## src/rtl/fx3_rx_state_machine.sv

```systemverilog
// FX3 slave-FIFO thread-1 reader: pulls host words into the local command FIFO.
// Define FX3_RX_OVERFLOW_DETECT_EN to enable the sticky rxOverflow detector.
module fx3_rx_state_machine #(
  parameter int READ_LATENCY = 2,
  parameter int DATA_WIDTH   = 16
) (
  input  logic                  fx3_clock,
  input  logic                  fx3_nReset,
  input  logic                  fx3_th1Ready,
  input  logic                  fx3_th1Watermark,
  input  logic [DATA_WIDTH-1:0] fx3_data,
  input  logic                  fifoAlmostFull,
  input  logic                  rxEnable,
  output logic                  fx3_nOE,
  output logic                  fx3_nRead,
  output logic                  fifoWrite,
  output logic [DATA_WIDTH-1:0] fifoData,
  output logic                  rxBusy,
  output logic                  rxOverflow
);

  typedef enum logic [2:0] {
    S_IDLE    = 3'd0,
    S_ARM     = 3'd1,
    S_WAIT_WM = 3'd2,
    S_READ    = 3'd3,
    S_DRAIN   = 3'd4,
    S_GAP     = 3'd5
  } state_t;

  state_t                r_state;
  state_t                w_next;
  logic                  r_th1Ready;
  logic                  r_th1Watermark;
  logic                  r_fifoAlmostFull;
  logic                  r_nOE;
  logic                  r_nRead;
  logic                  r_busy;
  logic [READ_LATENCY:0] r_trk;
  logic [DATA_WIDTH-1:0] r_data;
  logic                  w_nOE;
  logic                  w_nRead;
  logic                  w_trkEmpty;

  always_ff @(posedge fx3_clock or negedge fx3_nReset) begin
    if (!fx3_nReset) begin
      r_th1Ready       <= 1'b0;
      r_th1Watermark   <= 1'b0;
      r_fifoAlmostFull <= 1'b0;
    end else begin
      r_th1Ready       <= fx3_th1Ready;
      r_th1Watermark   <= fx3_th1Watermark;
      r_fifoAlmostFull <= fifoAlmostFull;
    end
  end

  always_ff @(posedge fx3_clock or negedge fx3_nReset) begin
    if (!fx3_nReset) r_state <= S_IDLE;
    else             r_state <= w_next;
  end

  // A read still on the pad counts as in flight until it enters the tracker.
  assign w_trkEmpty = (r_trk == '0) && r_nRead;

  always_comb begin
    w_next = r_state;
    case (r_state)
      S_IDLE:
        if (rxEnable && r_th1Ready && !r_fifoAlmostFull)
          w_next = S_ARM;
      S_ARM:
        w_next = S_WAIT_WM;
      S_WAIT_WM:
        if (!r_th1Ready || !rxEnable) w_next = S_GAP;
        else if (r_th1Watermark)      w_next = S_READ;
      S_READ:
        if (!r_th1Watermark || r_fifoAlmostFull || !rxEnable)
          w_next = S_DRAIN;
      S_DRAIN:
        if (w_trkEmpty) w_next = S_GAP;
      S_GAP:
        w_next = S_IDLE;
      default:
        w_next = S_IDLE;
    endcase
  end

  always_comb begin
    w_nOE   = 1'b1;
    w_nRead = 1'b1;
    case (r_state)
      S_ARM, S_WAIT_WM, S_DRAIN: w_nOE = 1'b0;
      S_READ: begin
        w_nOE   = 1'b0;
        w_nRead = 1'b0;
      end
      default: ;
    endcase
  end

  always_ff @(posedge fx3_clock or negedge fx3_nReset) begin
    if (!fx3_nReset) begin
      r_nOE   <= 1'b1;
      r_nRead <= 1'b1;
      r_busy  <= 1'b0;
      r_trk   <= '0;
      r_data  <= '0;
    end else begin
      r_nOE   <= w_nOE;
      r_nRead <= w_nRead;
      r_busy  <= (r_state != S_IDLE);
      r_trk   <= {r_trk[READ_LATENCY-1:0], ~r_nRead};
      r_data  <= fx3_data;
    end
  end

  assign fx3_nOE   = r_nOE;
  assign fx3_nRead = r_nRead;
  assign rxBusy    = r_busy;
  assign fifoWrite = r_trk[READ_LATENCY];
  assign fifoData  = r_data;

`ifdef FX3_RX_OVERFLOW_DETECT_EN
  logic [3:0] r_afCnt;
  logic       r_ovf;

  // r_afCnt: completed consecutive cycles of registered almost-full.
  always_ff @(posedge fx3_clock or negedge fx3_nReset) begin
    if (!fx3_nReset) begin
      r_afCnt <= '0;
      r_ovf   <= 1'b0;
    end else begin
      if (!r_fifoAlmostFull)  r_afCnt <= '0;
      else if (r_afCnt != '1) r_afCnt <= r_afCnt + 4'd1;
      if (fifoWrite && (r_afCnt > 4'(READ_LATENCY + 2)))
        r_ovf <= 1'b1;
    end
  end

  assign rxOverflow = r_ovf;
`else
  assign rxOverflow = 1'b0;
`endif

endmodule

```

## config.mk

```make
export PLATFORM = asap7
export DESIGN_NAME = fx3_rx_state_machine
export DESIGN_NICKNAME = d
export VERILOG_FILES = /design/src/rtl/fx3_rx_state_machine.sv
export SDC_FILE = /design/constraint.sdc
export NUM_CORES = 1
export LEC_CHECK = 0
export BUFFER_PORTS_ARGS = -buffer_cell BUFx2_ASAP7_75t_R
export CAP_MARGIN = 10
export CORE_MARGIN = 1.2
export CORE_UTILIZATION = 50
export CORNER = WC
export CTS_BUF_LIST = BUFx4_ASAP7_75t_R
export CTS_CLUSTER_SIZE = 30
export DETAILED_ROUTE_END_ITERATION = 10
export HOLD_SLACK_MARGIN = 10.0
export MAX_ROUTING_LAYER = M5
export PLACE_DENSITY = 0.82
export SLEW_MARGIN = 10
export SYNTH_ARGS = -nofsm -noshare
export SYNTH_HDL_FRONTEND = slang
export SYNTH_SLANG_ARGS = --single-unit
```

## constraint.sdc

```tcl
# times in ps, capacitances in fF
create_clock -name fx3_clock -period 799 [get_ports fx3_clock]
set_input_delay 79.9 -clock fx3_clock [delete_from_list [all_inputs] [get_ports fx3_clock]]
set_output_delay 79.9 -clock fx3_clock [all_outputs]
set_load 3 [all_outputs]
```

## asap7_excerpts/config.mk

```make
# Excerpt of asap7/config.mk
# A value set with ?= is a default, which the design's own settings replace.
export DONT_USE_CELLS          = *x1p*_ASAP7* *xp*_ASAP7*
export DONT_USE_CELLS          += SDF* ICG*
export PLACE_DENSITY ?= 0.60
export MIN_ROUTING_LAYER       ?= M2
export MIN_CLK_ROUTING_LAYER   ?= M4
export MAX_ROUTING_LAYER       ?= M7
```

## asap7_excerpts/tech.lef

```lef
# Excerpt of asap7/lef/asap7_tech_1x_201209.lef
LAYER M1
  TYPE ROUTING ;
  DIRECTION VERTICAL ;
  PITCH 0.036 ;
  WIDTH 0.018 ;
END M1
LAYER M2
  TYPE ROUTING ;
  DIRECTION HORIZONTAL ;
  WIDTH 0.018 ;
  PITCH 0.045 0.036 ;
END M2
LAYER M3
  TYPE ROUTING ;
  DIRECTION VERTICAL ;
  PITCH 0.036 ;
  WIDTH 0.018 ;
END M3
LAYER M4
  TYPE ROUTING ;
  DIRECTION HORIZONTAL ;
  PITCH 0.048 ;
  WIDTH 0.024 ;
END M4
LAYER M5
  TYPE ROUTING ;
  DIRECTION VERTICAL ;
  PITCH 0.048 ;
  WIDTH 0.024 ;
END M5
LAYER M6
  TYPE ROUTING ;
  DIRECTION HORIZONTAL ;
  PITCH 0.064 ;
  WIDTH 0.032 ;
END M6
LAYER M7
  TYPE ROUTING ;
  DIRECTION VERTICAL ;
  PITCH 0.064 ;
  WIDTH 0.032 ;
  TYPE ROUTING ;
  DIRECTION VERTICAL ;
END M7
# Excerpt of asap7/lef/asap7sc7p5t_28_R_1x_220121a.lef
SITE asap7sc7p5t
  CLASS CORE ;
  SIZE 0.054 BY 0.270 ;
END asap7sc7p5t
```

## asap7_excerpts/setRC.tcl

```tcl
# Excerpt of asap7/setRC.tcl
# Resistance in kohm and capacitance in fF, per um of wire. Final timing uses extracted values instead.
set_layer_rc -layer M2 -resistance 4.62311E-02 -capacitance 1.84542E-01
set_layer_rc -layer M3 -resistance 3.63251E-02 -capacitance 1.53955E-01
set_layer_rc -layer M4 -resistance 2.03083E-02 -capacitance 1.89434E-01
set_layer_rc -layer M5 -resistance 1.93005E-02 -capacitance 1.71593E-01
set_layer_rc -layer M6 -resistance 1.18619E-02 -capacitance 1.76146E-01
set_layer_rc -layer M7 -resistance 1.25311E-02 -capacitance 1.47030E-01
set_wire_rc -signal -resistance 3.23151E-02 -capacitance 1.73323E-01
set_wire_rc -clock -resistance 5.13971E-02 -capacitance 1.44549E-01
```

## asap7_excerpts/cells.lib

```liberty
/* Excerpt of the cell library that the flow read, with its values unchanged. It holds, for a
   selection of cell families, the type with the most instances after synthesis of the first run. It
   also covers part of the worst setup path after synthesis of the first run. Delay tables are given
   for some arcs of that path, cut to the rows and columns near its slews and loads. Where several
   tables fit an arc's edges, the slowest sets its delay; tables that set no delay on this path are
   left out. Further tables are examples, with their first few index points only. All files have the
   units and conditions of the first. Other cells, attributes and tables are omitted. */
/* asap7/lib/NLDM/asap7sc7p5t_AO_RVT_SS_nldm_211120.lib.gz */
library (asap7sc7p5t_AO_RVT_SS_nldm_211120) {
  delay_model : table_lookup;
  capacitive_load_unit (1,ff);
  leakage_power_unit : "1pW";
  time_unit : "1ps";
  voltage_unit : "1V";
  input_threshold_pct_fall : 50;
  input_threshold_pct_rise : 50;
  nom_temperature : 100;
  nom_voltage : 0.63;
  output_threshold_pct_fall : 50;
  output_threshold_pct_rise : 50;
  slew_lower_threshold_pct_fall : 10;
  slew_lower_threshold_pct_rise : 10;
  slew_upper_threshold_pct_fall : 90;
  slew_upper_threshold_pct_rise : 90;
  operating_conditions (PVT_0P63V_100C) {
    process : 1;
    temperature : 100;
    voltage : 0.63;
  }
  lu_table_template (delay_template_7x7_x1) {
    variable_1 : input_net_transition;
    variable_2 : total_output_net_capacitance;
  }
  cell (AOI211x1_ASAP7_75t_R) {
    area : 0.17496;
    leakage_power () {
      value : 1473.67;
    }
    pin (Y) {
      direction : output;
      function : "(!A1 * !B * !C) + (!A2 * !B * !C)";
      max_capacitance : 46.08;
      timing () {
        related_pin : "C";
        timing_sense : negative_unate;
        timing_type : combinational;
        when : "(!A1 * A2 * !B)";
        cell_fall (delay_template_7x7_x1) {
          index_1 ("20, 40");
          index_2 ("0.72, 1.44");
          values ( \
            "15.8841, 19.6042", \
            "21.3132, 26.3925" \
          );
        }
      }
    }
    pin (A1) {
      direction : input;
      capacitance : 0.760731;
    }
    pin (A2) {
      direction : input;
      capacitance : 0.842862;
    }
    pin (B) {
      direction : input;
      capacitance : 0.820116;
    }
    pin (C) {
      direction : input;
      capacitance : 0.904409;
    }
  }
}
/* asap7/lib/NLDM/asap7sc7p5t_INVBUF_RVT_SS_nldm_220122.lib.gz */
library (asap7sc7p5t_INVBUF_RVT_SS_nldm_211120) {
  lu_table_template (delay_template_7x7_x1) {
    variable_1 : input_net_transition;
    variable_2 : total_output_net_capacitance;
  }
  power_lut_template (power_template_7x7_x1) {
    variable_1 : input_transition_time;
    variable_2 : total_output_net_capacitance;
  }
  cell (INVx1_ASAP7_75t_R) {
    area : 0.04374;
    leakage_power () {
      value : 707.158;
    }
    pin (Y) {
      direction : output;
      function : "!A";
      max_capacitance : 46.08;
      internal_power () {
        related_pin : "A";
        rise_power (power_template_7x7_x1) {
          index_1 ("5, 10");
          index_2 ("0.72, 1.44");
          values ( \
            "0.0958784, 0.0973585", \
            "0.0931376, 0.0952473" \
          );
        }
      }
    }
    pin (A) {
      direction : input;
      capacitance : 0.578766;
    }
  }
  cell (INVx3_ASAP7_75t_R) {
    area : 0.0729;
    pin (Y) {
      direction : output;
      function : "!A";
      max_capacitance : 92.16;
      timing () {
        related_pin : "A";
        timing_sense : negative_unate;
        timing_type : combinational;
        cell_rise (delay_template_7x7_x1) {
          index_1 ("20, 40, 80");
          index_2 ("1.44, 2.88, 5.76");
          values ( \
            "12.6526, 16.4988, 22.6516", \
            "16.6741, 22.0196, 30.0672", \
            "21.7425, 29.1648, 40.5314" \
          );
        }
      }
    }
    pin (A) {
      direction : input;
      capacitance : 1.64217;
    }
  }
}
/* asap7/lib/NLDM/asap7sc7p5t_SEQ_RVT_SS_nldm_220123.lib */
library (asap7sc7p5t_SEQ_RVT_SS_nldm_220123) {
  lu_table_template (delay_template_7x7) {
    variable_1 : input_net_transition;
    variable_2 : total_output_net_capacitance;
  }
  power_lut_template (passive_power_template_7x1) {
    variable_1 : input_transition_time;
  }
  cell (DFFASRHQNx1_ASAP7_75t_R) {
    area : 0.37908;
    leakage_power () {
      value : 4004.39;
    }
    pin (QN) {
      direction : output;
      function : "IQN";
      max_capacitance : 46.08;
      timing () {
        related_pin : "CLK";
        timing_sense : non_unate;
        timing_type : rising_edge;
        cell_fall (delay_template_7x7) {
          index_1 ("5, 10");
          index_2 ("2.88, 5.76, 11.52");
          values ( \
            "103.894, 124.444, 157.11", \
            "105.75, 126.286, 158.988" \
          );
        }
      }
    }
    pin (CLK) {
      direction : input;
      capacitance : 0.433982;
      internal_power () {
        when : "(!D * !RESETN * !SETN * !QN)";
        rise_power (passive_power_template_7x1) {
          index_1 ("5, 10");
          values ( \
            "0.212268, 0.210696" \
          );
        }
      }
    }
    pin (D) {
      direction : input;
      capacitance : 0.527811;
    }
    pin (RESETN) {
      direction : input;
      capacitance : 0.704025;
    }
    pin (SETN) {
      direction : input;
      capacitance : 1.02641;
    }
    ff (IQN,IQNN) {
      clear : "!SETN";
      clocked_on : "CLK";
      next_state : "!D";
      preset : "!RESETN";
    }
  }
}
/* asap7/lib/NLDM/asap7sc7p5t_SIMPLE_RVT_SS_nldm_211120.lib.gz */
library (asap7sc7p5t_SIMPLE_RVT_SS_nldm_211120) {
  lu_table_template (delay_template_7x7_x1) {
    variable_1 : input_net_transition;
    variable_2 : total_output_net_capacitance;
  }
  cell (AND3x4_ASAP7_75t_R) {
    area : 0.20412;
    pin (Y) {
      direction : output;
      function : "(A * B * C)";
      max_capacitance : 184.32;
      timing () {
        related_pin : "C";
        timing_sense : positive_unate;
        timing_type : combinational;
        cell_rise (delay_template_7x7_x1) {
          index_1 ("20, 40");
          index_2 ("2.88, 5.76");
          values ( \
            "44.1928, 50.754", \
            "48.4401, 54.904" \
          );
        }
      }
    }
    pin (A) {
      direction : input;
      capacitance : 0.929651;
    }
    pin (B) {
      direction : input;
      capacitance : 0.88764;
    }
    pin (C) {
      direction : input;
      capacitance : 0.919501;
    }
  }
}
```

Use of the excerpt's cells after synthesis of the first run --
Instances and area:
- DFFASRHQNx1 | number 28, area 10.614 µm²
- INVx1 | number 25, area 1.094 µm²
- AOI211x1 | number 2, area 0.350 µm²
- AND3x4 | number 1, area 0.204 µm²
- INVx3 | number 1, area 0.073 µm²
- types not in the excerpt (17) | number 20, area 1.983 µm²
- all cells | number 77, area 14.318 µm²

Worst setup path after synthesis of the first run, arc by arc --
No wires, ideal clock.
Start of the path: path kind flip-flop to flip-flop, launch clock arrival 0.0 ps
Arc by arc:
- DFFASRHQNx1 | arc CLK -> QN, transitions rise -> fall, input slew 0.0 ps, fanout 5, load capacitance 4.34 fF, arc delay 112.5 ps
- INVx3 | arc A -> Y, transitions fall -> rise, input slew 73.7 ps, fanout 2, load capacitance 1.43 fF, arc delay 20.9 ps
- AND3x4 | arc C -> Y, transitions rise -> rise, input slew 25.8 ps, fanout 2, load capacitance 1.10 fF, arc delay 41.4 ps
- AND4x2 | arc D -> Y, transitions rise -> rise, input slew 18.2 ps, fanout 3, load capacitance 1.98 fF, arc delay 57.8 ps
- AOI211x1 | arc C -> Y, transitions rise -> fall, input slew 30.3 ps, fanout 2, load capacitance 1.01 fF, arc delay 20.4 ps
- AO22x2 | arc B1 -> Y, transitions fall -> fall, input slew 38.6 ps, fanout 1, load capacitance 0.52 fF, arc delay 45.9 ps
At the end point: arrival time 298.8 ps, data required time 786.9 ps, path slack 488.1 ps

==> impl_metrics.tcl, run 1 <==
set metrics [dict create \
    status "complete, no violations" \
    post_synth_and_or_nand_nor_area_fraction_pct 8.859 \
    timing.hold.ws_ps 22.48 \
    finalWorstPathRequiredPeriod_ps 333.5 \
    synthAdderAreaFrac_pct 0 \
    maxCapViolCount 0 \
    clock-skew-final_ps 4.481 \
    detailedRoute.firstPassIterationCount 2 \
    cts-buffers-inserted 3 \
    grt_first_pass_wirelength_microns 442 \
    maxSlewViolCount 0 \
    cts.clk_slew.worst_paths_ps 41 \
    synth_top_cell_area_share_pct 74.13 \
    die_footprint_sq_um 60.08 \
    clock_latency_ps 77 \
    design.final.nets 190 \
    detail-route-antenna-nets 0 \
    worst_r2r_path_depth 5 \
    setup_viol 0 \
    clkSinkCount 28 \
    arrival_ps 388 \
    route.detailed.drc 0 \
    grt_remaining_overflow 0 \
    synth_seq_area_share_pct 74.13 \
    areaGrowthSynthToFinish_pct 48.57 \
    cts_resized 0 \
    post_synth_xor_area_fraction_pct 1.120 \
    mean_area_per_synthesized_cell_sq_um 0.1859 \
    required_ps 853 \
    ys_seq_elements 28 \
    finalSetupTns_ps 0 \
    grt_use_total_pct 7.783 \
    maximum_level_of_the_cts_h_tree 1 \
    grt_start_max_net_pins 29 \
    cts_post_setup_buffers_inserted 0 \
    number_of_failing_hold_endpoints_at_the_final_stage 0 \
    max_freq_ghz 2.999 \
    r2r_slack_ps 466 \
    place_hpwl_microns 209.3 \
    synth_compound_area_share_pct 5.804 \
    tritoncts_clock_tree "done" \
    n_antenna_cell 0 \
    placement_rows 19 \
    number_of_global_route_vias_before_repair 1027 \
    synth_comb_area_leader "buffers and inverters" \
    viasPerCell 4.644 \
    routed_wirelength_microns 266 \
    port_buffers 41 \
    crit-reg2reg-launch "r_state[2]$_DFFE_PN0P_" \
    cpLargestDelayFamily "flip-flops" \
    cts_hold_buf 19 \
    ys_types 22 \
    ioPinCount 43 \
    critical_path.reg2reg.endpoint "r_state[2]$_DFFE_PN0P_" \
    worst_ir_drop_vdd_uv 3390 \
    start_util_pct 52.74 \
    syn_inst 77 \
    cp_slowest_cell "DFFASRHQNx1" \
    die_h_microns 7.751 \
    synthDominantAreaCellType "DFFASRHQNx1" \
    core_sq_um 27.15 \
    start_kind "register" \
    mean_routed_wirelength_per_cell_microns 1.298 \
    timing.setup.critical_path_class "register to register" \
    whs_path_depth 2 \
    clock_tree.buffer_depth 2 \
    min-delay-path-class "input port to register" \
    layout_worst_path_cycle_share_pct 41.74 \
    gp_routability_congestion 0.5420 \
    chipWidth_microns 7.751 \
    grt_setup_unrepaired "no" \
    syn_area_sq_um 14.32 \
    root_buffer_selected_by_cts "BUFx4" \
    crit_fanout 7 \
    synth_warnings 1 \
    crit_path_cell_trace "INVx1, NAND2x1, OAI22x1, AOI211x1, AO22x2" \
    detailroute.via_count 952 \
    share_of_cells_above_drive_strength_1_pct 45.51 \
    pwr_density_cell_mw_per_mm2 3831 \
    critical_path.max_stage_delay_ps 135 \
    min_delay_worst_endpoint "fifoData[5]$_DFF_PN0_" \
    worstSetupEndpointType "register" \
    synth_area_leaders "DFFASRHQNx1 (74%), INVx1 (7.6%), AOI211x1 (2.4%), AND4x2 (1.6%), AND3x4 (1.4%)" \
    timing.max_slew.rel_slack_pct 41.72 \
    drt_iter0_markers 25 \
    min-delay-start "fx3_data[5]" \
    worst-slew-pin-transition_ps 186.5 \
    power.leakage_nw 172.9 \
    timing.critical_path.buf_inv 1 \
]
==> stage by stage <==
step	total power [mW]	instance area, sq um	util (%)	setup slack [ps]	cells
after floorplan	0.05915	15.50	-	488.1	104
final	0.08150	21.27	78.36	465.5	205
after detailed placement	0.06670	19.52	71.91	472.1	182
after CTS	0.08183	21.27	78.36	469.5	205
after global placement	0.06556	19.52	71.91	483.4	182
after global routing	0.08440	21.27	78.36	455.1	205
==> sequential cells by signal, indices dropped and copies added, names as in the netlist <==
name	flops
fifoData	16
r_state	3
r_trk	3
fx3_nOE	1
fx3_nRead	1
r_fifoAlmostFull	1
r_th1Ready	1
r_th1Watermark	1
rxBusy	1
==> layout make-up <==
| class | instances | area [sq um] |
|---|---|---|
| timing repair buffer | 60 | 4.374 |
| sequential | 28 | 10.61 |
| tie | 29 | 1.268 |
| inverter | 28 | 1.283 |
| multi-input combinational | 18 | 2.260 |
| fill | 137 | 5.876 |
| tap | 38 | 1.108 |
| clock inverter | 1 | 0.05832 |
| clock buffer | 3 | 0.3062 |
==> worst register-to-register path, delay by kind of cell, from the launching register on <==
family / cells / stage delay, ps
flip-flops: 1 / 135
AO/OA/AOI/OAI: 3 / 93
AND/OR/NAND/NOR: 1 / 34
buffers and inverters: 1 / 49
==> layer usage <==
metal	wire length (microns)	track usage, %	vias up	share of wire [%]
M1	-	-	370	-
M2	84	10.76	495	32
M3	132	12.82	70	50
M4	30	2.521	17	11
M5	18	3.089	0	6.8
M6	0	-	0	0
M7	0	-	-	0
==> cell usage after synthesis, drive strengths merged <==
master,count
AND2,2
AND3,3
AND4,3
AO21,2
AO22,1
AOI211,2
BUF,1
DFFASRHQN,28
INV,28
NAND2,2
OAI22,1
OR3,1
TIEHI,1
TIELO,1
XNOR2,1
==> worst max path at each step <==
stage                                 startpoint                      to  slack (ps)  cells past startpoint
after floorplan           r_state[0]$_DFFE_PN0P_  r_state[2]$_DFFE_PN0P_         488                      5
after global placement    r_state[2]$_DFFE_PN0P_  r_state[2]$_DFFE_PN0P_         483                      5
after detailed placement  r_state[2]$_DFFE_PN0P_  r_state[2]$_DFFE_PN0P_         472                      5
after CTS                 r_state[2]$_DFFE_PN0P_  r_state[2]$_DFFE_PN0P_         469                      5
after global routing      r_state[2]$_DFFE_PN0P_  r_state[2]$_DFFE_PN0P_         455                      5
final                     r_state[2]$_DFFE_PN0P_  r_state[2]$_DFFE_PN0P_         466                      5
==> cells in the final DEF (no fill, tap or decap), types with 2 or more instances in the layout <==
| cell | netlist | routed |
|---|---|---|
| AND3x1 | 2 | 2 |
| AND4x2 | 2 | 2 |
| AOI211x1 | 2 | 2 |
| BUFx2 | 1 | 60 |
| BUFx4 | 0 | 3 |
| DFFASRHQNx1 | 28 | 28 |
| INVx1 | 25 | 25 |
| INVx2 | 2 | 3 |
| TIEHIx1 | 1 | 28 |
==> power by group <==
| part | total, mW | internal, mW | switching [mW] |
|---|---|---|---|
| logic | 0.0282 | 0.0140 | 0.0140 |
| registers | 0.0388 | 0.0342 | 0.00453 |
| clock network | 0.0145 | 0.00560 | 0.00890 |
==> cell families after synthesis <==
logic type / after synthesis
buffers and inverters: 29
flip-flops: 28
AND/OR/NAND/NOR: 11
AO/OA/AOI/OAI: 6
other: 2
XOR/XNOR: 1
Power figures use the tool's default switching activity.
==> inputs of run 2 (changes only) <==
--- a/config.mk
+++ b/config.mk
@@ -8,14 +8,14 @@
 export BUFFER_PORTS_ARGS = -buffer_cell BUFx2_ASAP7_75t_R
 export CAP_MARGIN = 10
 export CORE_MARGIN = 1.2
-export CORE_UTILIZATION = 50
+export CORE_UTILIZATION = 46
 export CORNER = WC
 export CTS_BUF_LIST = BUFx4_ASAP7_75t_R
 export CTS_CLUSTER_SIZE = 30
 export DETAILED_ROUTE_END_ITERATION = 10
 export HOLD_SLACK_MARGIN = 10.0
 export MAX_ROUTING_LAYER = M5
-export PLACE_DENSITY = 0.82
+export PLACE_DENSITY = 0.8
 export SLEW_MARGIN = 10
 export SYNTH_ARGS = -nofsm -noshare
 export SYNTH_HDL_FRONTEND = slang
==> constraint.sdc (replaced) <==
# times in ps, capacitances in fF
create_clock -name fx3_clock -period 275 [get_ports fx3_clock]
set_input_delay 27.5 -clock fx3_clock [delete_from_list [all_inputs] [get_ports fx3_clock]]
set_output_delay 27.5 -clock fx3_clock [all_outputs]
set_load 3 [all_outputs]
==> run 2 against run 1 <==
Compared with the run above:
- the run now ends with negative setup slack unresolved
- clock skew up 0.45 ps
- first-iteration DRC count up 64%
- final area up 20%
- sequential power rose to 2.8 times the previous value
- highest routed layer unchanged
==> impl_metrics.tcl, run 2 (synthesized netlist as in run 1, its figures left out) <==
set metrics [dict create \
    viasPerCell 4.573 \
    clock_latency_ps 79 \
    routed_wirelength_microns 367 \
    core_sq_um 29.74 \
    mean_routed_wirelength_per_cell_microns 1.401 \
    timing.setup.critical_path_class "register to register" \
    power.leakage_nw 232.6 \
    detail-route-antenna-nets 0 \
    number_of_global_route_vias_before_repair 1315 \
    detailroute.via_count 1198 \
    timing.max_slew.rel_slack_pct 65.20 \
    m4_length_microns 45 \
    grt_setup_unrepaired "yes" \
    grt_first_pass_wirelength_microns 608 \
    required_ps 354 \
    arrival_ps 390 \
    total_power_uw 270.2 \
    violations_in_the_final_reports "negative setup slack" \
    place_ws_ps -30.21 \
    pwr_density_cell_mw_per_mm2 10600 \
    status "complete, but fails checks" \
    clock_tree.buffer_depth 2 \
    crit_fanout 3 \
    n_antenna_cell 0 \
    place_hpwl_microns 214.5 \
    root_buffer_selected_by_cts "BUFx4" \
    place.detailed.instances 194 \
    detailedRoute.firstPassIterationCount 2 \
    drt_iter0_markers 41 \
    post_layout_nonfiller_instances 262 \
    placement_rows 20 \
    start_util_pct 48.14 \
    worst_ir_drop_vdd_uv 7547 \
    die_footprint_sq_um 63.65 \
    timing.hold.ws_ps 11.68 \
    maximum_level_of_the_cts_h_tree 1 \
    die_h_microns 7.978 \
    areaGrowthSynthToFinish_pct 78.00 \
    chipWidth_microns 7.978 \
    dr_wl_m3_microns 202 \
    critical_path.max_stage_delay_ps 120 \
    grt_use_total_pct 10.52 \
    cp_slowest_cell "DFFASRHQNx1" \
    min-delay-path-class "input port to async pin" \
    finalWorstPathRequiredPeriod_ps 311.4 \
    cts.clk_slew.worst_paths_ps 42 \
    layout.filler_cells 108 \
    cts-buffers-inserted 3 \
    grt_remaining_overflow 0 \
    maxSlewViolCount 0 \
    largest_register_ffs 16 \
    gp_routability_congestion 0.4864 \
    worst-slew-pin-transition_ps 111.4 \
    share_of_cells_above_drive_strength_1_pct 59.01 \
    design.final.nets 245 \
    clock-skew-final_ps 4.936 \
    port_buffers 41 \
    tritoncts_clock_tree "done" \
    setup_viol 4 \
    regArea_sq_um 10.61 \
    grt_start_max_net_pins 17 \
    maxCapViolCount 0 \
    layout.core_utilization_pct 85.69 \
    start_kind "register" \
    worstSetupEndpointType "register" \
    number_of_failing_hold_endpoints_at_the_final_stage 0 \
    clkSinkCount 28 \
    ioPinCount 43 \
    layout_commonest_cell "BUFx2" \
    detail_route.wirelength.m2_microns 102 \
    setup_slack_ps -36.36 \
    most-common-layout-cells "BUFx2 (110), DFFASRHQNx1 (28), TIEHIx1 (28)" \
    max_freq_ghz 3.212 \
    route.detailed.drc 0 \
    layout_worst_path_cycle_share_pct 113.2 \
    area_of_the_multi_input_gates_sq_um 2.260 \
    crit_path_cell_trace "INVx3, AND3x4, AND4x2, AOI211x1, AO22x2" \
]
[run 2: critical path, delay by kind of cell, from the launching register on]
family | cells | cell delay, ps
flip-flops | 1 | 120
AND/OR/NAND/NOR | 2 | 97
AO/OA/AOI/OAI | 2 | 73
buffers and inverters | 1 | 21
[run 2: timing repair]
action                     in CTS  in global routing
hold endpoints to repair       36                  0
setup buffers                   2                  1
gates resized for setup         3                  2
setup endpoints to repair       4                  6
pin swaps                       3                  1
hold buffers                   61                  0
[run 2: final cells by class]
cell class / instances / area share, %
clock buffers: 3 / 1.201
clock inverters: 1 / 0.2860
inverters: 28 / 5.034
multi-input cells: 18 / 8.867
flip-flops and latches: 28 / 41.65
well taps: 40 / 4.577
tie cells: 29 / 4.977
repair buffers: 115 / 33.41
[run 2: final timing paths]
kind | startpoint | endpoint | slack [ps] | cells past startpoint
min in group fx3_clock | fx3_data[1] | fifoData[1]$_DFF_PN0_ | 21 | 4
max reg2reg | r_state[0]$_DFFE_PN0P_ | r_state[2]$_DFFE_PN0P_ | -36 | 5
min reg2reg | r_trk[1]$_DFF_PN0_ | r_trk[2]$_DFF_PN0_ | 74 | 1
min | fx3_nReset | fifoData[10]$_DFF_PN0_ | 12 | 4
max | r_state[0]$_DFFE_PN0P_ | r_state[2]$_DFFE_PN0P_ | -36 | 5
max in group asynchronous | fx3_nReset | fx3_nOE$_DFF_PN1_ | 179 | 4
[run 2: stage by stage]
step	area, sq um	setup TNS (ps)
after detailed placement	20.32	-67.87
after floorplan	15.50	-79.31
after CTS	25.38	-81.12
after global routing	25.49	-125.8
after global placement	20.32	-51.06
final	25.49	-95.49
[run 2: per-layer routing]
metal | vias to the layer above | share of wire [%] | GRT usage [%]
M1 | 480 | - | -
M2 | 619 | 28 | 13.07
M3 | 81 | 55 | 19.36
M4 | 18 | 12 | 3.591
M5 | 0 | 4.6 | 2.851
M6 | 0 | 0 | -
M7 | - | 0 | -
[run 2: where the power goes]
group          total, mW  leakage (nW)  switching [mW]  internal (mW)
clock             0.0440          6.01          0.0272         0.0168
combinational      0.116           158          0.0527         0.0634
sequential         0.110          68.3          0.0105         0.0994
total              0.270           233          0.0904          0.180
==> inputs of run 3 (changes only) <==
--- a/config.mk
+++ b/config.mk
@@ -16,6 +16,7 @@
 export HOLD_SLACK_MARGIN = 10.0
 export MAX_ROUTING_LAYER = M5
 export PLACE_DENSITY = 0.8
+export SKIP_CTS_REPAIR_TIMING = 1
 export SLEW_MARGIN = 10
 export SYNTH_ARGS = -nofsm -noshare
 export SYNTH_HDL_FRONTEND = slang
==> run 3 against run 2 <==
Compared with the run above:
- the run still ends with negative setup slack unresolved
- utilization decreased by 0.34 points
- combinational power shrank 4%
- clock power up 2%
- critical endpoint unchanged
- highest routed layer unchanged
==> impl_metrics.tcl, run 3 (synthesized netlist as in run 1, its figures left out) <==
set metrics [dict create \
    share_of_cells_above_drive_strength_1_pct 58.82 \
    number_of_global_route_vias_before_repair 962 \
    grt_start_max_net_pins 18 \
    total_power_uw 265.3 \
    most-common-layout-cells "BUFx2 (111), DFFASRHQNx1 (28), TIEHIx1 (28)" \
    start_util_pct 48.14 \
    place_hpwl_microns 214.5 \
    dr_wl_m3_microns 207 \
    worst_r2r_path_depth 5 \
    grt_setup_unrepaired "yes" \
    place.detailed.instances 194 \
    required_ps 355 \
    ioPinCount 43 \
    timing.max_slew.rel_slack_pct 64.55 \
    seq_power_share_pct 41.4 \
    core_sq_um 29.74 \
    clock-skew-final_ps 4.878 \
    detailedRoute.firstPassIterationCount 2 \
    worst_ir_drop_vdd_uv 5887 \
    m4_length_microns 41 \
    gp_routability_congestion 0.4864 \
    maxCapViolCount 0 \
    port_buffers 41 \
    design_area_sq_um 25.38 \
    root_buffer_selected_by_cts "BUFx4" \
    design.final.nets 244 \
    layout.filler_cells 103 \
    clock_tree.buffer_depth 2 \
    whs_path_depth 4 \
    routed_wirelength_microns 369 \
    pwr_density_cell_mw_per_mm2 10450 \
    route.detailed.drc 0 \
    worst-slew-pin-transition_ps 113.4 \
    min-delay-path-class "input port to register" \
    setup_viol 4 \
    setup_slack_ps -33.51 \
    die_h_microns 7.978 \
    post_layout_nonfiller_instances 261 \
    tritoncts_clock_tree "done" \
    drt_iter0_markers 32 \
    pwr-share-comb_pct 41.8 \
    finalWorstPathRequiredPeriod_ps 308.5 \
    power.leakage_nw 230.2 \
    number_of_failing_hold_endpoints_at_the_final_stage 0 \
    clock_latency_ps 79 \
    grt_use_total_pct 6.816 \
    timing.setup.critical_path_class "register to register" \
    arrival_ps 388 \
    detail-route-antenna-nets 0 \
    maxSlewViolCount 0 \
    power_report.internal_total_uw 175.9 \
    violations_in_the_final_reports "negative setup slack" \
    timing.hold.ws_ps 19.95 \
    detailroute.via_count 1196 \
    layout_worst_path_cycle_share_pct 112.2 \
    status "complete, but fails checks" \
    part_of_the_total_power_dissipated_in_the_clock_network_pct 16.9 \
    max_freq_ghz 3.241 \
    crit_fanout 3 \
    sw_frac_of_total_pct 33.59 \
    start_kind "register" \
    maximum_level_of_the_cts_h_tree 1 \
    detailed_place.area_sq_um 20.32 \
    clkSinkCount 28 \
    cts.clk_slew.worst_paths_ps 43 \
    n_antenna_cell 0 \
    worstSetupEndpointType "register" \
    grt_remaining_overflow 0 \
    cts-buffers-inserted 3 \
    detail_route.wirelength.m2_microns 101 \
    viasPerCell 4.582 \
    grt_first_pass_wirelength_microns 401 \
    areaGrowthSynthToFinish_pct 77.29 \
    mean_routed_wirelength_per_cell_microns 1.414 \
    die_footprint_sq_um 63.65 \
    switching_power_uw 89.09 \
    layout_commonest_cell "BUFx2" \
    placement_rows 20 \
    finalSetupTns_ps -87.92 \
    largest_register_ffs 16 \
    chipWidth_microns 7.978 \
]
-- run 3: power groups by stage --
stage	logic [mW]	clock network, mW	registers [mW]
6_report	0.111	0.0447	0.110
4_1_cts	0.0939	0.0442	0.110
3_5_place_dp	0.0936	0	0.112
2_1_floorplan	0.0577	0	0.114
3_3_place_gp	0.0925	0	0.111
5_1_grt	0.117	0.0471	0.111
-- run 3: layout make-up --
| type | instances | area [sq um] | area share (%) |
|---|---|---|---|
| flip-flops and latches | 28 | 10.61 | 41.81 |
| repair buffers | 114 | 8.413 | 33.14 |
| multi-input cells | 18 | 2.260 | 8.903 |
| inverters | 28 | 1.283 | 5.055 |
| tie cells | 29 | 1.268 | 4.997 |
| well taps | 40 | 1.166 | 4.595 |
| clock buffers | 3 | 0.3062 | 1.206 |
| clock inverters | 1 | 0.07290 | 0.2872 |
-- run 3: metrics by stage --
| step | util, % | worst slack, ps |
|---|---|---|
| detailed placement | 68.33 | -30.21 |
| global placement | 68.33 | -23.57 |
| floorplan | - | -33.33 |
| global route | 85.34 | -39.24 |
| finish | 85.34 | -33.51 |
| CTS | 69.61 | -31.94 |
-- run 3: critical path, cell delays in order (launching register included) --
cell and delay, ps:
DFFASRHQNx1 121, INVx3 20, AND3x4 41, AND4x2 55, AOI211x1 24, AO22x2 48
-- run 3: path summary, 6_finish.rpt --
check / startpoint / to / slack (ps)
worst min-delay path: fx3_data[10] / fifoData[10]$_DFF_PN0_ / 20
worst min register to register: r_trk[0]$_DFF_PN0_ / r_trk[1]$_DFF_PN0_ / 74
max in group asynchronous: fx3_nReset / fx3_nOE$_DFF_PN1_ / 151
worst max register to register: r_state[0]$_DFFE_PN0P_ / r_state[2]$_DFFE_PN0P_ / -34
min in group asynchronous: fx3_nReset / fifoData[10]$_DFF_PN0_ / 38
worst max-delay path: r_state[0]$_DFFE_PN0P_ / r_state[2]$_DFFE_PN0P_ / -34
-- run 3: metal layers --
metal	vias up	share of wire (%)	track usage, %
M6	0	0	-
M3	75	56	10.71
M2	622	27	9.631
M4	21	11	2.439
M5	0	4.9	2.921
M1	478	-	-
M7	-	0	-
